**src/rtl/rgmii_rx_byte_align.sv**
```systemverilog
`default_nettype none
// ============================================================================
// Module   : rgmii_rx_byte_align
// Purpose  : RGMII receive byte assembler (1000M DDR / 10-100M SDR nibbles),
//            with frame-error flag, max-length truncation and speed tracking.
//            Optional macro INBAND_STATUS_EN: take speed/link from in-band status.
// Revision : 1.0 - initial release
// ============================================================================
module rgmii_rx_byte_align #(
    parameter int P_MAX_LEN       = 1526,
    parameter int P_STATUS_STABLE = 4
) (
    input  logic       i_rxc,
    input  logic       i_rst_n,
    input  logic [7:0] i_iddr_data,
    input  logic [1:0] i_iddr_ctrl,
    input  logic       i_cfg_speed1000,
    output logic [7:0] o_rx_data,
    output logic       o_rx_valid,
    output logic       o_rx_end,
    output logic       o_rx_err,
    output logic       o_speed1000,
    output logic       o_link_up
);

    localparam logic [1:0]  c_ST_WAIT_IDLE = 2'd0;
    localparam logic [1:0]  c_ST_IDLE      = 2'd1;
    localparam logic [1:0]  c_ST_RECV      = 2'd2;
    localparam logic [1:0]  c_ST_DROP      = 2'd3;
    localparam logic [10:0] c_MAX_LEN      = 11'(P_MAX_LEN);

    logic [1:0]  r_state, w_state_next;
    logic        r_frame_spd, r_phase, r_err;
    logic [10:0] r_cnt;
    logic [3:0]  r_low;
    logic        r_speed, r_link;

    logic        w_dv, w_er, w_in_idle, w_active, w_byte_rdy, w_overflow;
    logic        w_spd, w_phase, w_err_cur;
    logic [10:0] w_cnt_cur;
    logic        w_frame_spd_nxt, w_phase_nxt, w_err_nxt;
    logic [10:0] w_cnt_nxt;
    logic [3:0]  w_low_nxt;
    logic [7:0]  w_data_nxt;
    logic        w_valid_nxt, w_end_nxt, w_rxerr_nxt;

    assign w_dv = i_iddr_ctrl[0];
    assign w_er = i_iddr_ctrl[0] ^ i_iddr_ctrl[1];

    // In IDLE the first DV cycle is processed as byte 0 of a fresh frame.
    assign w_in_idle  = (r_state == c_ST_IDLE);
    assign w_spd      = w_in_idle ? r_speed : r_frame_spd;
    assign w_phase    = w_in_idle ? 1'b0    : r_phase;
    assign w_err_cur  = w_in_idle ? 1'b0    : r_err;
    assign w_cnt_cur  = w_in_idle ? 11'd0   : r_cnt;
    assign w_active   = w_dv && (w_in_idle || (r_state == c_ST_RECV));
    assign w_byte_rdy = w_spd | w_phase;
    assign w_overflow = w_active && w_byte_rdy && (w_cnt_cur == c_MAX_LEN);

    always_ff @(posedge i_rxc) begin
        if (!i_rst_n) begin
            r_state <= c_ST_WAIT_IDLE;
        end else begin
            r_state <= w_state_next;
        end
    end

    always_comb begin
        w_state_next = r_state;
        case (r_state)
            c_ST_WAIT_IDLE: if (!w_dv) w_state_next = c_ST_IDLE;
            c_ST_IDLE:      if (w_dv)  w_state_next = w_overflow ? c_ST_DROP : c_ST_RECV;
            c_ST_RECV: begin
                if (!w_dv)           w_state_next = c_ST_IDLE;
                else if (w_overflow) w_state_next = c_ST_DROP;
            end
            c_ST_DROP:      if (!w_dv) w_state_next = c_ST_IDLE;
            default:        w_state_next = c_ST_WAIT_IDLE;
        endcase
    end

    always_comb begin
        w_frame_spd_nxt = w_spd;
        w_phase_nxt     = r_phase;
        w_err_nxt       = r_err;
        w_cnt_nxt       = r_cnt;
        w_low_nxt       = r_low;
        w_data_nxt      = o_rx_data;
        w_valid_nxt     = 1'b0;
        w_end_nxt       = 1'b0;
        w_rxerr_nxt     = 1'b0;
        if (w_active) begin
            w_err_nxt   = w_err_cur | w_er;
            w_phase_nxt = w_spd ? 1'b0 : ~w_phase;
            w_cnt_nxt   = w_cnt_cur;
            if (!w_spd && !w_phase) begin
                w_low_nxt = i_iddr_data[3:0];
            end
            if (w_byte_rdy) begin
                if (w_cnt_cur == c_MAX_LEN) begin
                    w_err_nxt = 1'b1;
                end else begin
                    w_valid_nxt = 1'b1;
                    w_data_nxt  = w_spd ? i_iddr_data : {i_iddr_data[3:0], r_low};
                    w_cnt_nxt   = w_cnt_cur + 11'd1;
                end
            end
        end else if ((r_state == c_ST_RECV) && !w_dv) begin
            // A leftover odd nibble in 10/100M is a dribble error.
            w_end_nxt   = 1'b1;
            w_rxerr_nxt = r_err | (~r_frame_spd & r_phase);
        end else if ((r_state == c_ST_DROP) && !w_dv) begin
            w_end_nxt   = 1'b1;
            w_rxerr_nxt = 1'b1;
        end
    end

    always_ff @(posedge i_rxc) begin
        if (!i_rst_n) begin
            r_frame_spd <= 1'b0;
            r_phase     <= 1'b0;
            r_err       <= 1'b0;
            r_cnt       <= 11'd0;
            r_low       <= 4'd0;
            o_rx_data   <= 8'd0;
            o_rx_valid  <= 1'b0;
            o_rx_end    <= 1'b0;
            o_rx_err    <= 1'b0;
        end else begin
            r_frame_spd <= w_frame_spd_nxt;
            r_phase     <= w_phase_nxt;
            r_err       <= w_err_nxt;
            r_cnt       <= w_cnt_nxt;
            r_low       <= w_low_nxt;
            o_rx_data   <= w_data_nxt;
            o_rx_valid  <= w_valid_nxt;
            o_rx_end    <= w_end_nxt;
            o_rx_err    <= w_rxerr_nxt;
        end
    end

`ifdef INBAND_STATUS_EN
    localparam int                  c_STAB_W = $clog2(P_STATUS_STABLE + 1);
    localparam logic [c_STAB_W-1:0] c_STABLE = c_STAB_W'(P_STATUS_STABLE);

    logic [1:0]          r_stat_last;
    logic [c_STAB_W-1:0] r_stat_cnt;
    logic                w_stat_sample;
    logic [1:0]          w_stat;
    logic                w_unused_cfg;

    assign w_unused_cfg  = i_cfg_speed1000;
    assign w_stat_sample = (i_iddr_ctrl == 2'b00);
    assign w_stat        = {i_iddr_data[0], (i_iddr_data[2:1] == 2'b10)};

    always_ff @(posedge i_rxc) begin
        if (!i_rst_n) begin
            r_stat_last <= 2'b00;
            r_stat_cnt  <= '0;
            r_speed     <= 1'b0;
            r_link      <= 1'b0;
        end else begin
            if (w_stat_sample) begin
                if (w_stat == r_stat_last) begin
                    if (r_stat_cnt != c_STABLE) r_stat_cnt <= r_stat_cnt + 1'b1;
                end else begin
                    r_stat_last <= w_stat;
                    r_stat_cnt  <= c_STAB_W'(1);
                end
            end
            // Frames in flight keep their speed; only apply between frames.
            if ((r_stat_cnt == c_STABLE) &&
                ((r_state == c_ST_IDLE) || (r_state == c_ST_WAIT_IDLE))) begin
                r_link  <= r_stat_last[1];
                r_speed <= r_stat_last[0];
            end
        end
    end
`else
    always_ff @(posedge i_rxc) begin
        if (!i_rst_n) begin
            r_speed <= i_cfg_speed1000;
            r_link  <= 1'b0;
        end else begin
            r_link <= 1'b1;
            if ((r_state == c_ST_IDLE) || (r_state == c_ST_WAIT_IDLE)) begin
                r_speed <= i_cfg_speed1000;
            end
        end
    end
`endif

    assign o_speed1000 = r_speed;
    assign o_link_up   = r_link;

endmodule
`default_nettype wire

```
**config.mk**
```make
export PLATFORM = ihp-sg13g2
export DESIGN_NAME = rgmii_rx_byte_align
export DESIGN_NICKNAME = d
export VERILOG_FILES = /design/src/rtl/rgmii_rx_byte_align.sv
export SDC_FILE = /design/constraint.sdc
export NUM_CORES = 1
export LEC_CHECK = 0
export ABC_AREA = 1
export BUFFER_PORTS_ARGS = -buffer_cell sg13g2_buf_4
export CAP_MARGIN = 5
export CORE_MARGIN = 24
export CORE_UTILIZATION = 45
export DETAILED_ROUTE_END_ITERATION = 10
export PLACE_DENSITY = 0.69
export SKIP_CTS_REPAIR_TIMING = 1
export SKIP_LAST_GASP = 1
export SLEW_MARGIN = 10
export SYNTH_ARGS = -nofsm -noshare
export SYNTH_HDL_FRONTEND = slang
export SYNTH_SLANG_ARGS = --single-unit
```
**constraint.sdc**
```tcl
create_clock -name i_rxc -period 1.5 [get_ports i_rxc]
set_input_delay 0.075 -clock i_rxc [delete_from_list [all_inputs] [get_ports i_rxc]]
set_output_delay 0.075 -clock i_rxc [all_outputs]
set_load 0.005 [all_outputs]
```
==> flow_summary.toml, run 1 <==
[drt]
vias = 1508
drt-total-wl_microns = 5500
dr.first_iter.drc_count = 73
avgViaCountPerCell = 5.09
drt-pass1-iter-count = 4
drc = 0
wl_per_cell_microns = 18.6
ant_nets = 0

[power]
switchingPower_mw = 0.323
leakage_nw = 182
pwr-share-clk_pct = 24.5
powerDensity_mw_per_mm2 = 468
fin_total_pwr_mw = 1.84
sw_frac_of_total_pct = 17.6
power_frac_seq_pct = 67.2
ir_worst_vdd_mv = 5.53
power.internal_mw = 1.51
pwr-share-comb_pct = 8.3

[synth]
avgSynthCellArea_sq_um = 14.6
synth_warnings = 1
synthDominantCellAreaShare_pct = 51.2
netlist_instances = 216
ys_seq_elements = 33
synth_top_area_cell = "dfrbpq_1"
synthFlopType = "dfrbpq_1"
synth_cell_type_count = 25
synthTopCellsByArea = "dfrbpq_1 (51%), nand2_1 (8.5%), nor2_1 (8.3%), a21oi_1 (6.9%), o21ai_1 (5.7%)"
yosysSeqAreaShare_pct = 51.2
netlist_area_sq_mm = 0.00316

[cts]
cts-root-buf = "buf_4"
clkTransAtPathRegs_ns = 0.04
numCtsBuffers = 9
cts_tree = "built"
clockBufferDepth = 2
htree_levels = 3
clock_latency_ns = 0.22
cts.sinks = 33

[floorplan]
tap_cells = 0
num_rows = 21
chipWidth_microns = 132
die_y_microns = 132
ios = 26
die_area_sq_mm = 0.0174
start_util_pct = 47.6
fp.coreArea_sq_mm = 0.00663

[grt]
grt_usage_pct = 4.64
grt_pass1_vias = 1560
grt_overflow = 0
grt_first_pass_wirelength_microns = 9140
grt_max_degree = 9
antenna_found_initial = 0

[layout]
design_area_sq_mm = 0.00393
drive_above_1_share_pct = 17.2
layout_commonest_cell = "nand2_1"
syn2layout_area_growth_pct = 24.5
diodes = 0
nets = 304
nFillCells = 381
mostFrequentLayoutCells = "nand2_1 (37), nor2_1 (36), buf_4 (34)"
finalNonFillerCells = 296
finalCoreUtilization_pct = 59.3

[run_status]
outcome = "complete, no violations"

[critical_path]
cp.arrival_ns = 1.44
crit_path_start_kind = "flop"
required_ns = 1.58
path_max_fanout = 8
crit_path_end_kind = "flop"
worstSetupPathType = "flop to flop"
timing.critical_path.cells = "inv_2 > nand2_2 > nand2_1 > nor2_1 > nand3_1 > nor2b_2 > nand2_2 > buf_1 > a21oi_1 > nor2_1"
worst_path_largest_cell_delay_ns = 0.24
crit_slowest_cell = "dfrbpq_1"

[timing]
skew_ns = 0.00377
setup_ws_ns = 0.146
worst_slew_pin_slew_ns = 0.217
hold_viol = 0
rsz0062_at_grt = "false"
max_freq_mhz = 738
relSlewSlack_pct = 91.4
drv_fanout = 0
tns_ns = 0
setup_viol = 0
slew_viol_final = 0
min_period_ns = 1.35
fin_hold_ws_ns = 0.0117
fin_crit_sh_pct = 90.3

[place]
pre_cts_ws_ns = 0.132
io_buffers = 25
dpl_cell_area_sq_mm = 0.00375
gp_congestion = 0.484
place_inst = 279
hpwl_microns = 4440

[run]
cap_violations = 0

[worst_hold_path]
hp-class = "input port to flop"
## logic make-up after synthesis
kind of cell	Yosys count	share of synthesized area, %
and+or+nand+nor	102	26.6
DFF	33	51.2
buffers and inverters	32	7.59
AOI/OAI and AO/OA	46	13.5
xor gates and xnor gates	2	0.920
other	1	0.230
## layout make-up
class | count | area (sq um) | share of cell area (%)
clock inverters | 7 | 38.1 | 0.970
clock buffers | 9 | 131 | 3.32
tie cells | 33 | 240 | 6.09
multi-input cells | 150 | 1290 | 32.9
inverters | 27 | 161 | 4.11
repair buffers | 37 | 450 | 11.4
flip-flops and latches | 33 | 1620 | 41.1
## sequential cells by signal, indices dropped and copies added (netlist names)
name,cells
r_cnt,11
o_rx_valid,1
r_phase,1
o_rx_err,1
r_frame_spd,1
r_low,4
o_rx_data,8
o_rx_end,1
o_speed1000,1
o_link_up,1
r_err,1
r_state,2
## layer usage
| metal | vias up | track usage [%] | wire length [microns] |
|---|---|---|---|
| Metal5 | - | 0 | 0 |
| Metal1 | 844 | - | - |
| Metal4 | 0 | 0 | 41 |
| Metal3 | 14 | 7.30 | 2350 |
| Metal2 | 650 | 11.8 | 3110 |
## worst paths after layout
path,start,to,slack [ns],depth (start not counted)
setup / recovery,r_state[1]$_SDFFE_PN0P_,o_rx_data[2]$_SDFFE_PN0P_,0.15,10
hold / removal,i_iddr_ctrl[0],o_rx_end$_SDFF_PP0_,0.01,2
setup reg to reg,r_state[1]$_SDFFE_PN0P_,o_rx_data[2]$_SDFFE_PN0P_,0.15,10
hold reg to reg,r_low[0]$_SDFFE_PN0P_,r_low[0]$_SDFFE_PN0P_,0.29,2
## power by group through the flow
stage          clock (mW)  combinational, mW  sequential [mW]
2_1_floorplan           0              0.100             1.25
3_3_place_gp            0              0.151             1.25
3_5_place_dp            0              0.151             1.25
5_1_grt             0.508              0.173             1.24
4_1_cts             0.468              0.152             1.23
6_report            0.451              0.152             1.24
## synthesized netlist by cell type (3+ instances only)
library cell	number
nor2_1	36
nand3_1	5
o21ai_1	20
nor2b_1	3
nor2_2	5
nand4_1	5
dfrbpq_1	33
inv_1	23
a21oi_1	24
nand2_2	5
nand2_1	37
## critical path, delay by kind of cell (launching register included)
family	cells	cell delay, ns
AND/OR/NAND/NOR	7	0.67
buffers and inverters	2	0.21
AO/OA/AOI/OAI	1	0.10
flip-flops	1	0.24
Note: power is estimated with default switching activity, not from simulation.
==> run 2, diff against run 1 <==
Settings changed: CORE_UTILIZATION 45 to 30, PLACE_DENSITY 0.69 to 0.5.
==> run 2 against run 1 <==
  * Register-to-register slack gained 0.06 ns
  * Setup slack gained 0.060 ns
  * Non-clock buffer count shrank 1
  * Utilization shrank 20 points
  * Critical endpoint unchanged
  * Largest power group unchanged
  * Highest routed layer unchanged
==> flow_summary.toml, run 2 (same netlist as run 1, synthesis figures left out) <==
[run_status]
outcome = "complete, no violations"

[cts]
cts_tree = "built"
cts.sinks = 33
clockBufferDepth = 2
clkTransAtPathRegs_ns = 0.04
htree_levels = 3
numCtsBuffers = 9
clock_latency_ns = 0.22
cts-root-buf = "buf_4"

[grt]
grt_overflow = 0
grt_first_pass_wirelength_microns = 8860
grt_max_degree = 9
grt_busiest_layer = "Metal2"
metal3_usage_pct = 6.31
antenna_found_initial = 0
grt_pass1_vias = 1503
grt_usage_pct = 3.61
grt_use_metal2_pct = 8.36
grt_util_metal4_pct = 0

[layout]
finalNonFillerCells = 295
multi_input_area_sq_mm = 0.00130
mostFrequentLayoutCells = "nand2_1 (37), nor2_1 (35), buf_4 (34)"
top_register = "r_cnt"
reg.largest.list = "r_cnt: 11 flops, o_rx_data: 8 flops, r_low: 4 flops"
nFillCells = 693
drive_above_1_share_pct = 18.0
finalCoreUtilization_pct = 39.1
largest_reg_flops = 11
layout_commonest_cell = "nand2_1"
diodes = 0
regArea_sq_mm = 0.00162
nets = 303
syn2layout_area_growth_pct = 24.4

[drt]
wl_per_cell_microns = 19.0
wl_metal4_microns = 37
wl_metal2_microns = 3100
drt-total-wl_microns = 5620
drt-pass1-iter-count = 4
wl_metal3_microns = 2480
dr.first_iter.drc_count = 35
vias = 1453
avgViaCountPerCell = 4.93
ant_nets = 0
drc = 0

[floorplan]
ios = 26
tap_cells = 0
fp.coreArea_sq_mm = 0.0100
chipWidth_microns = 151
start_util_pct = 31.4
die_y_microns = 151
die_area_sq_mm = 0.0227
num_rows = 26

[critical_path]
crit_slowest_cell = "dfrbpq_1"
crit_path_start_kind = "flop"
worst_path_largest_cell_delay_ns = 0.24
reg2regPathDepth = 11
timing.critical_path.cells = "inv_2 > nand2_2 > nand2_1 > nor2_2 > nand3_1 > nor2b_2 > nand2_2 > buf_2 > nor2_1 > a21oi_1 > nor2_1"
required_ns = 1.60
reg2reg_from = "r_state[1]$_SDFFE_PN0P_"
rr_endpoint = "o_rx_data[2]$_SDFFE_PN0P_"
crit_path_end_kind = "flop"
path_max_fanout = 8
cp.arrival_ns = 1.39
r2r_slack_ns = 0.21
worstSetupPathType = "flop to flop"

[power]
fin_total_pwr_mw = 1.83
sw_frac_of_total_pct = 17.3
powerDensity_mw_per_mm2 = 467
pwr-share-clk_pct = 24.4
pwr-share-comb_pct = 8.2
power_frac_seq_pct = 67.4
power.internal_mw = 1.52
switchingPower_mw = 0.317
ir_worst_vdd_mv = 4.40
leakage_nw = 387

[run]
cap_violations = 0

[timing]
tns_ns = 0
setup_viol = 0
slew_viol_final = 0
min_period_ns = 1.29
drv_fanout = 0
relSlewSlack_pct = 91.1
rsz0062_at_grt = "false"
hold_viol = 0
skew_ns = 0.00843
fin_crit_sh_pct = 86.3
worst_slew_pin_slew_ns = 0.222
max_freq_mhz = 773

[place]
hpwl_microns = 4490
gp_congestion = 0.473
io_buffers = 25
place_inst = 279

[worst_hold_path]
hold_start = "i_cfg_speed1000"
holdPathEnd = "o_speed1000$_DFFE_PP_"
hp-class = "input port to flop"
min_path_cells = 3
[run 2: worst max-delay path by stage]
stage,from,endpoint,slack [ns],cells past startpoint
floorplan,r_state[0]$_SDFFE_PN0P_,o_rx_data[0]$_SDFFE_PN0P_,0.37,11
global placement,r_state[1]$_SDFFE_PN0P_,o_rx_data[5]$_SDFFE_PN0P_,0.15,11
detailed placement,r_state[1]$_SDFFE_PN0P_,o_rx_data[2]$_SDFFE_PN0P_,0.15,11
CTS,r_state[1]$_SDFFE_PN0P_,o_rx_data[2]$_SDFFE_PN0P_,0.14,11
global route,r_state[1]$_SDFFE_PN0P_,o_rx_data[5]$_SDFFE_PN0P_,0.04,11
finish,r_state[1]$_SDFFE_PN0P_,o_rx_data[2]$_SDFFE_PN0P_,0.21,11
[run 2: cell type report]
type                    count  area share, %
clock buffers               9           3.33
clock inverters             7          0.970
inverters                  27           4.11
multi-input cells         150           33.0
flip-flops and latches     33           41.2
tie cells                  33           6.10
repair buffers             36           11.3
[run 2: per-stage QoR]
stage	area, sq um	hold slack, ns	setup slack [ns]
2_1_floorplan	3390	0.107	0.366
3_3_place_gp	3760	0.241	0.146
6_report	3930	0.0192	0.206
4_1_cts	3920	0.00166	0.140
5_1_grt	3930	0.000162	0.0447
3_5_place_dp	3760	0.242	0.152
[run 2: power groups by stage]
stage | clock network, mW | logic (mW) | registers [mW]
after floorplan | 0 | 0.100 | 1.25
after global placement | 0 | 0.154 | 1.25
after detailed placement | 0 | 0.153 | 1.25
after CTS | 0.467 | 0.153 | 1.23
after global routing | 0.517 | 0.172 | 1.23
final | 0.447 | 0.151 | 1.23
[run 2: routing by layer]
| metal | up-vias | part of all wire [%] |
|---|---|---|
| Metal3 | 8 | 44 |
| Metal1 | 843 | - |
| Metal2 | 602 | 55 |
| Metal4 | 0 | 0.66 |
| Metal5 | - | 0 |
[run 2: worst max-delay path: cells and delay by family (launching register included)]
kind	cells	cell delay [ns]
AND/OR/NAND/NOR	8	0.67
buffers and inverters	2	0.20
flip-flops	1	0.24
AO/OA/AOI/OAI	1	0.07
